`config.mk`:
```
export PLATFORM = asap7
export DESIGN_NAME = hazard_unit
export DESIGN_NICKNAME = d
export VERILOG_FILES = /design/src/rtl/hazard_unit.sv
export SDC_FILE = /design/constraint.sdc
export NUM_CORES = 1
export LEC_CHECK = 0
export BUFFER_PORTS_ARGS = -buffer_cell BUFx4_ASAP7_75t_R
export CORE_MARGIN = 3
export CORE_UTILIZATION = 58
export CORNER = BC
export CTS_BUF_LIST = BUFx8_ASAP7_75t_R
export CTS_CLUSTER_SIZE = 14
export DETAILED_ROUTE_END_ITERATION = 6
export GPL_ROUTABILITY_DRIVEN = 0
export GPL_TIMING_DRIVEN = 0
export HOLD_SLACK_MARGIN = 12.0
export PLACE_DENSITY = 0.82
export SLEW_MARGIN = 20
export SYNTH_ARGS = -nofsm -noshare
export SYNTH_HDL_FRONTEND = slang
export SYNTH_SLANG_ARGS = --single-unit
```
`constraint.sdc`:
```
# times in ps, capacitances in fF
create_clock -name clk -period 219 [get_ports clk]
set_input_delay 32.85 -clock clk [delete_from_list [all_inputs] [get_ports clk]]
set_output_delay 32.85 -clock clk [all_outputs]
set_load 0.5 [all_outputs]
```
`src/rtl/hazard_unit.sv`:
```
// hazard_unit: load-use stall, redirect flush and EX forwarding control with stall/flush activity counters
module hazard_unit #(
  parameter int CNT_W = 16
) (
  input  logic             clk,
  input  logic             rst,
  input  logic [4:0]       Rs1D,
  input  logic [4:0]       Rs2D,
  input  logic [4:0]       RdD,
  input  logic             RegWriteD,
  input  logic [1:0]       ResultSrcD,
  input  logic [1:0]       PCSrcE,
  output logic             StallF,
  output logic             StallD,
  output logic             FlushD,
  output logic             FlushE,
  output logic [1:0]       ForwardAE,
  output logic [1:0]       ForwardBE,
  output logic [CNT_W-1:0] StallCount,
  output logic [CNT_W-1:0] FlushCount
);
  logic [4:0] rs1_e, rs2_e, rd_e, rd_m, rd_w;
  logic reg_write_e, load_e, reg_write_m, reg_write_w;
  logic redirect, lw_stall, stall, flush_e;
  logic [CNT_W-1:0] stall_cnt, flush_cnt;
  assign redirect = |PCSrcE;
  assign lw_stall = load_e & reg_write_e & (rd_e != 5'd0) & ((rd_e == Rs1D) | (rd_e == Rs2D));
  assign stall    = lw_stall & ~redirect;
  assign flush_e  = lw_stall | redirect;
  function automatic logic [1:0] fwd(input logic [4:0] rs);
    return (reg_write_m && rd_m != 5'd0 && rd_m == rs) ? 2'b10 :
           (reg_write_w && rd_w != 5'd0 && rd_w == rs) ? 2'b01 : 2'b00;
  endfunction
  always_comb begin
    StallF     = ~rst & stall;
    StallD     = ~rst & stall;
    FlushD     = ~rst & redirect;
    FlushE     = ~rst & flush_e;
    ForwardAE  = rst ? 2'b00 : fwd(rs1_e);
    ForwardBE  = rst ? 2'b00 : fwd(rs2_e);
    StallCount = rst ? '0 : stall_cnt;
    FlushCount = rst ? '0 : flush_cnt;
  end
  always_ff @(posedge clk) begin
    if (rst) begin
      {rs1_e, rs2_e, rd_e, reg_write_e, load_e} <= '0;
      {rd_m, reg_write_m, rd_w, reg_write_w}    <= '0;
      stall_cnt <= '0;
      flush_cnt <= '0;
    end else begin
      rs1_e       <= flush_e ? 5'd0 : Rs1D;
      rs2_e       <= flush_e ? 5'd0 : Rs2D;
      rd_e        <= flush_e ? 5'd0 : RdD;
      reg_write_e <= ~flush_e & RegWriteD;
      load_e      <= ~flush_e & (ResultSrcD == 2'b01);
      rd_m        <= rd_e;
      reg_write_m <= reg_write_e;
      rd_w        <= rd_m;
      reg_write_w <= reg_write_m;
      if (stall && !(&stall_cnt)) stall_cnt <= stall_cnt + 1'b1;
      if (redirect && !(&flush_cnt)) flush_cnt <= flush_cnt + 1'b1;
    end
  end
endmodule

```
==> impl_metrics.toml, run 1 <==
[sta]
tns_ps = -113.5
finalSetupViolCount = 11
fin_crit_sh = 1.148
fin_crit_ps = 251.3
worst_slew_pin_slew_ps = 56.94
max_freq_mhz = 3979
slew_viol_final = 0
final_hold_viol_count = 0
rsz0062_at_grt = "true"
finClkSkew_ps = 2.687
final.setup.worst_slack_ps = -32.34
slew_headroom = 0.8220

[placement]
io_buffers = 60
detailed_place_hpwl_um = 790.9
dpl_worst_slack_ps = -21.98

[die]
initial_core_util = 0.6080
die_h_um = 14.98
dieArea_um2 = 224.5
ios = 62
die_w_um = 14.98
design.core.area_um2 = 76.98
rows = 32

[drt]
first_iter_violations = 41
via_per_inst = 6.559
vias = 3437
drc = 0
ant_nets = 0
drt_wl_total_um = 1054
routedWlPerCell_um = 2.011
drtPass1Iterations = 3

[worst_setup_path]
cp_top_family = "buffers and inverters"
end_kind = "output pin"
reg2reg_depth = 9
worstPathMaxFanout = 3
required_ps = 186
worstReg2RegStart = "rd_e[1]$_SDFF_PP0_"
crit_type = "flip-flop to output pin"
cp.depth = 8
cp_num_buf_inv = 4
max_stage_delay_ps = 41
critPathCapture = "StallF"
crit_chain = "BUFx3 -> XNOR2x2 -> OR5x1 -> AOI21x1 -> BUFx6f -> AND2x4 -> BUFx6f -> BUFx6f"
path_common_cell = "BUFx6f"
rrSetupSlack_ps = -6
critPathArrivalTime_ps = 218
crit_slowest_cell = "DFFHQNx1"
crit_start = "rd_e[1]$_SDFF_PP0_"
startpoint_type = "flip-flop"
worstReg2RegEnd = "stall_cnt[2]$_SDFFE_PP0P_"

[synth]
synth.avg_cell_area_um2 = 0.1333
async_flop_share = 0
seq_area_frac_synth = 0.3801
ys_ff_latch = 61
syn_inst = 351
synth.most_common_cell = "DFFHQNx1"
ys_top_cells_by_area = "DFFHQNx1, NOR2x1, XNOR2x2"
synth_area_um2 = 46.80
synthesis.nets = 373
yosysUniqueCellTypes = 31
yosysWarnings = 1
synth_top_flop_cell = "DFFHQNx1"
netlist.area_leader.share = 0.3801
yosys.area.top_type = "DFFHQNx1"
ys_top_cells_by_count = "DFFHQNx1, NOR2x1, AND2x2"

[power]
power.total_uw = 918.3
ir_worst_vdd_mv = 5.986
p_per_area_nw_per_um2 = 15270
p_leak_uw = 0.04167

[status]
status = "finished, violations left"
failed_checks = "setup timing"

[final_layout]
drive_gt1_frac = 0.4891
areaGrowthSynthToFinish_pct = 28.54
nets = 477
final_core_util = 0.7814
n_antenna_cell = 0

[clock_tree]
clk_pin_slew_worst_paths_ps = 12
ctsHtreeMaxLevel = 3
clkSinkCount = 61
cts_max_path_buffers = 2
cts_tree = "done"
clock_latency_ps = 40
cts_made_buffers = 9
root_buffer = "BUFx8"

[global_route]
track_usage = 0.05602
globalRoutem4Util = 0.03169
grt_overflow = 0
grt_pass1_vias = 3267
busiest_layer = "M2"
grt_max_degree = 12
grt_pass1_wl_um = 1634
use_m3 = 0.1074
grtUsagem2 = 0.1110

[job]
cap_violations = 0

[worst_hold_path]
min_path_type = "input port to flip-flop"
worstHoldPathCells = 2
[metrics by stage]
stage	hold slack, ps	cells	area (µm²)
floorplan	32.31	351	46.80
global placement	37.68	475	54.79
detailed placement	38.12	475	54.79
CTS	12.00	513	59.19
global route	11.88	524	60.16
finish	13.28	524	60.16
[cell usage in the layout, fill, tap and decap left out, drive strengths merged]
master / count
NAND2: 4
AO21: 19
OA21: 5
AOI21: 3
AND2: 26
XNOR2: 22
BUF: 124
NOR3: 2
OR2: 6
INV: 29
XOR2: 15
AO221: 1
AND5: 8
OA211: 5
OR3: 19
OR4: 16
DFFHQN: 61
AOI211: 2
AO31: 3
AND3: 16
AO32: 1
OR5: 4
AND4: 8
NOR2: 56
OAI21: 5
[power breakdown]
part	switching [µW]	total [µW]	internal, µW
Combinational	35.6	87.3	51.6
Clock	175	396	220
Sequential	6.35	435	429
Total	217	918	701
[worst min-delay path by stage]
stage	startpoint	end
floorplan	ResultSrcD[0]	load_e$_SDFF_PP0_
global placement	flush_cnt[15]$_SDFFE_PP0P_	flush_cnt[15]$_SDFFE_PP0P_
detailed placement	flush_cnt[15]$_SDFFE_PP0P_	flush_cnt[15]$_SDFFE_PP0P_
CTS	Rs2D[4]	rs2_e[4]$_SDFF_PP0_
global route	Rs2D[1]	rs2_e[1]$_SDFF_PP0_
finish	Rs2D[1]	rs2_e[1]$_SDFF_PP0_
[per-layer routing]
metal / wire length (µm) / vias up / part of all wire
M4: 138 / 44 / 0.13
M1: - / 1399 / -
M2: 366 / 1776 / 0.35
M7: 0 / - / 0
M3: 493 / 218 / 0.47
M5: 56 / 0 / 0.053
M6: 0 / 0 / 0
[sequential cells by signal, indices dropped and copies added (netlist names)]
signal,cells
rd_m,5
flush_cnt,16
rd_e,5
reg_write_w,1
load_e,1
reg_write_m,1
rd_w,5
reg_write_e,1
rs1_e,5
stall_cnt,16
rs2_e,5
[logic make-up after synthesis]
group	after synthesis	share of synthesized area
xor+xnor	37	0.1268
compound gates	44	0.1087
buf+inv	44	0.05639
flops	61	0.3801
simple gates	165	0.3280
[repair_timing]
action | in CTS | in global routing
endpoints found under the setup margin | 7 | 25
gates resized for setup | 18 | 3
hold buffers | 9 | 7
pin swaps | 15 | 6
setup buffers | 13 | 4
endpoints found under the hold margin | 8 | 7
[layout make-up]
| type | count | area, µm² |
|---|---|---|
| sequential | 61 | 17.85 |
| inverter | 23 | 1.006 |
| multi-input combinational | 246 | 26.45 |
| clock buffer | 10 | 1.750 |
| tap | 64 | 1.866 |
| fill | 369 | 16.83 |
| buffer | 21 | 1.881 |
| timing repair buffer | 93 | 8.894 |
| clock inverter | 6 | 0.4666 |
No activity file was read; power rests on OpenSTA's default activity.
==> run 2: changes to the inputs <==
Settings changed: CORE_UTILIZATION 58 to 41, PLACE_DENSITY 0.82 to 0.62.
==> impl_metrics.toml, run 2 (synthesized netlist as in run 1, its figures left out) <==
[status]
status = "finished, violations left"
failed_checks = "setup timing"

[worst_setup_path]
critPathArrivalTime_ps = 221
startpoint_type = "flip-flop"
worstPathMaxFanout = 4
reg2reg_depth = 7
rrSetupSlack_ps = 5
end_kind = "output pin"
worstReg2RegStart = "rd_e[0]$_SDFF_PP0_"
required_ps = 186
max_stage_delay_ps = 47
crit_type = "flip-flop to output pin"
crit_chain = "XNOR2x2 -> OR5x1 -> AOI21x1 -> BUFx6f -> AND2x4 -> BUFx6f -> BUFx6f"
worstReg2RegEnd = "load_e$_SDFF_PP0_"
crit_slowest_cell = "DFFHQNx1"
path_common_cell = "BUFx6f"

[global_route]
globalRoutem4Util = 0.02673
grt_overflow = 0
track_usage = 0.04684
grt_max_degree = 11
grt_pass1_wl_um = 1683
use_m3 = 0.08230
busiest_layer = "M2"
grt_pass1_vias = 3195
grtUsagem2 = 0.09902

[placement]
io_buffers = 60
detailed_place_hpwl_um = 819
dpl_worst_slack_ps = -26.28
dpl_cell_area_um2 = 55.14

[final_layout]
nFillCells = 583
drive_gt1_frac = 0.4825
final_cell_mix = "DFFHQNx1, NOR2x1, BUFx4"
final_area_um2 = 60.07
areaGrowthSynthToFinish_pct = 28.35
nets = 474
final_common_cell = "DFFHQNx1"
reg_top3 = "flush_cnt: 16 flops, stall_cnt: 16 flops"
n_antenna_cell = 0

[die]
initial_core_util = 0.4288
dieArea_um2 = 278.4
die_w_um = 16.68
ios = 62
die_h_um = 16.68
rows = 38
design.core.area_um2 = 109.1

[clock_tree]
root_buffer = "BUFx8"
cts_tree = "done"
cts_max_path_buffers = 2
cts_made_buffers = 9
clkSinkCount = 61
clk_pin_slew_worst_paths_ps = 11
ctsHtreeMaxLevel = 3
clock_latency_ps = 41

[sta]
final_hold_viol_count = 0
finClkSkew_ps = 2.402
finalSetupViolCount = 6
rsz0062_at_grt = "true"
fin_crit_ps = 253.9
max_freq_mhz = 3939
worst_slew_pin_slew_ps = 56.04
tns_ps = -101.6
final.setup.worst_slack_ps = -34.85
fin_crit_sh = 1.159
slew_viol_final = 0
hold_ws_ps = 13.32
slew_headroom = 0.8249

[worst_hold_path]
min_to = "rs1_e[0]$_SDFF_PP0_"
worstHoldPathCells = 2
hold_start = "Rs1D[0]"
min_path_type = "input port to flip-flop"

[drt]
via_per_inst = 6.355
ant_nets = 0
first_iter_violations = 92
routedWlPerCell_um = 2.000
drt_wl_total_um = 1064
vias = 3381
drtPass1Iterations = 2
drc = 0

[power]
p_per_area_nw_per_um2 = 15010
ir_worst_vdd_mv = 6.363
p_leak_uw = 0.04114
power.total_uw = 901.4

[job]
cap_violations = 0
## run 2: cell types whose count changed in the layout (fill, tap and decap cells not counted), sizes merged
| cell | change |
|---|---|
| INV | -1 |
| BUF | -3 |
## run 2: area by class of cell
type	instances	area, µm²	share of cell area
Clock buffer	10	1.750	0.02913
Tap cell	76	2.216	0.03689
Clock inverter	5	0.3353	0.005583
Multi-Input combinational cell	246	26.45	0.4403
Timing Repair Buffer	91	8.719	0.1451
Buffer	20	1.764	0.02937
Inverter	23	1.006	0.01675
Sequential cell	61	17.83	0.2968
## run 2: stage by stage
stage            util  std cells
6_report       0.5504        532
5_1_grt        0.5504        532
4_1_cts        0.5453        526
3_5_place_dp   0.5052        487
3_3_place_gp   0.5052        487
2_1_floorplan       -        351
## run 2: layer usage
layer  part of all wire  wire, µm
M2                 0.38       408
M3                 0.43       460
M4                 0.12       130
M5                0.060        64
M6                    0         0
M7                    0         0
## run 2: how the worst max path moves through the flow
stage	from	to	slack (ps)	cells past startpoint
3_5_place_dp	rd_e[1]$_SDFF_PP0_	StallF	-26	7
2_1_floorplan	rd_e[1]$_SDFF_PP0_	StallF	7	6
3_3_place_gp	rd_e[4]$_SDFF_PP0_	StallF	-25	7
6_report	rd_e[0]$_SDFF_PP0_	StallF	-35	7
5_1_grt	rd_e[0]$_SDFF_PP0_	StallF	-42	7
4_1_cts	rd_e[4]$_SDFF_PP0_	StallF	-36	7
## run 2: critical path: cells and delay by family, from the launching register on
family          cells  cell delay, ps
compound gates      1              14
simple gates        2              54
xor+xnor            1              28
flops               1              47
buf+inv             3              36
## run 2: timing repair
action | in CTS | in global routing
resized for setup | 16 | 3
pin swaps | 18 | 10
endpoints found under the setup margin | 7 | 18
hold buffers | 12 | 4
gates cloned | 0 | 0
endpoints found under the hold margin | 11 | 4
setup buffers | 12 | 3
## run 2: report_power, final
part / switching [µW] / internal, µW / total, µW
logic: 35.1 / 50.3 / 85.4
registers: 6.40 / 429 / 435
clock network: 166 / 215 / 381
==> run 3: changes to the inputs <==
Settings changed: MAX_ROUTING_LAYER from default to M5.
==> impl_metrics.toml, run 3 (synthesized netlist as in run 1, its figures left out) <==
[status]
status = "finished, violations left"
failed_checks = "setup timing"

[worst_setup_path]
worstPathMaxFanout = 4
rrSetupSlack_ps = 5
critPathArrivalTime_ps = 221
startpoint_type = "flip-flop"
reg2reg_depth = 7
worstReg2RegStart = "rd_e[0]$_SDFF_PP0_"
crit_type = "flip-flop to output pin"
max_stage_delay_ps = 47
path_common_cell = "BUFx6f"
crit_chain = "XNOR2x2 -> OR5x1 -> AOI21x1 -> BUFx6f -> AND2x4 -> BUFx6f -> BUFx6f"
crit_slowest_cell = "DFFHQNx1"
worstReg2RegEnd = "load_e$_SDFF_PP0_"
end_kind = "output pin"
required_ps = 186

[sta]
rsz0062_at_grt = "true"
final.setup.worst_slack_ps = -34.65
worst_slew_pin_slew_ps = 56.41
max_freq_mhz = 3942
slew_headroom = 0.8237
fin_crit_ps = 253.6
slew_viol_final = 0
finalSetupViolCount = 5
final_hold_viol_count = 0
fin_crit_sh = 1.158
finClkSkew_ps = 2.310

[clock_tree]
clock_latency_ps = 40
clk_pin_slew_worst_paths_ps = 11
ctsHtreeMaxLevel = 3
cts_max_path_buffers = 2
root_buffer = "BUFx8"
cts_made_buffers = 9
cts_tree = "done"
clkSinkCount = 61

[die]
design.core.area_um2 = 109.1
die_h_um = 16.68
dieArea_um2 = 278.4
rows = 38
ios = 62
initial_core_util = 0.4288
die_w_um = 16.68

[power]
intPower_uw = 694.3
switching_share = 0.2286
clock_power_share = 0.422
pwr-share-seq = 0.484
p_leak_uw = 0.04103
comb_power_share = 0.095
switching_power_uw = 205.8
ir_worst_vdd_mv = 6.369
power.total_uw = 900.1
p_per_area_nw_per_um2 = 15000

[final_layout]
nets = 473
final_core_util = 0.5497
reg_top3 = "flush_cnt: 16 flops, stall_cnt: 16 flops"
n_antenna_cell = 0
final_common_cell = "DFFHQNx1"
nFillCells = 583
finalNonFillerCells = 531
final_cell_mix = "DFFHQNx1, NOR2x1, BUFx4"
areaGrowthSynthToFinish_pct = 28.19
final_area_um2 = 60.00
drive_gt1_frac = 0.4835

[global_route]
grt_overflow = 0
track_usage = 0.06086
grt_pass1_vias = 3184
grt_pass1_wl_um = 1687
grt_max_degree = 11

[worst_hold_path]
hold_start = "Rs1D[0]"
min_to = "rs1_e[0]$_SDFF_PP0_"
min_path_type = "input port to flip-flop"
worstHoldPathCells = 2

[drt]
wl_m4_um = 106
ant_nets = 0
first_iter_violations = 52
vias = 3380
via_per_inst = 6.365
drt_wl_total_um = 1063
drc = 0
wl_m3_um = 472
routedWlPerCell_um = 2.002
wl_m2_um = 429
drtPass1Iterations = 3

[placement]
io_buffers = 60
detailed_place_hpwl_um = 819
dpl_cell_area_um2 = 55.14
placedCellCount = 487

[job]
cap_violations = 0
## run 3: routing by layer
layer | vias up | part of all wire | track usage
M7 | - | 0 | -
M5 | 0 | 0.051 | 0.01982
M4 | 43 | 0.10 | 0.02258
M6 | 0 | 0 | -
M2 | 1801 | 0.40 | 0.1033
M3 | 146 | 0.44 | 0.08388
M1 | 1390 | - | -
## run 3: timing repair
action	in CTS	in global routing
setup endpoints to repair	7	19
hold endpoints to repair	12	3
hold buffers	13	3
setup buffers	12	2
pin swaps	18	12
gates resized for setup	16	4
## run 3: area by class of cell
cell class	instances	area (µm²)	share of cell area
Clock inverter	5	0.3353	0.005589
Buffer	20	1.764	0.02940
Inverter	23	1.006	0.01677
Clock buffer	10	1.750	0.02916
Tap cell	76	2.216	0.03694
Sequential cell	61	17.83	0.2972
Multi-Input combinational cell	246	26.46	0.4411
Timing Repair Buffer	90	8.631	0.1439
## run 3: worst max path at each step
stage / cells after the start / slack [ps] / endpoint / startpoint
2_1_floorplan: 6 / 7 / StallF / rd_e[1]$_SDFF_PP0_
3_3_place_gp: 7 / -25 / StallF / rd_e[4]$_SDFF_PP0_
3_5_place_dp: 7 / -26 / StallF / rd_e[1]$_SDFF_PP0_
4_1_cts: 7 / -36 / StallF / rd_e[4]$_SDFF_PP0_
5_1_grt: 7 / -41 / StallF / rd_e[0]$_SDFF_PP0_
6_report: 7 / -35 / StallF / rd_e[0]$_SDFF_PP0_
## run 3: power groups by stage
stage | registers, µW | clock network [µW] | logic (µW)
finish | 435 | 379 | 85.3
global route | 435 | 400 | 89.2
global placement | 448 | 0 | 76.4
detailed placement | 448 | 0 | 76.8
CTS | 435 | 384 | 85.0
floorplan | 447 | 0 | 53.0
## run 3: stage by stage
step | setup slack, ps | TNS [ps] | hold slack (ps)
final | -34.65 | -97.92 | 13.49
after global routing | -41.02 | -138.6 | 12.26
after CTS | -36.21 | -115.2 | 12.06
after detailed placement | -26.32 | -41.42 | 38.22
after global placement | -25.25 | -39.30 | 38.03
after floorplan | 6.771 | 0 | 32.31
## run 3: critical path: cells and delay by family, from the launching register on
family | cells | cell delay [ps]
xor+xnor | 1 | 28
flops | 1 | 47
compound gates | 1 | 15
buf+inv | 3 | 36
simple gates | 2 | 54
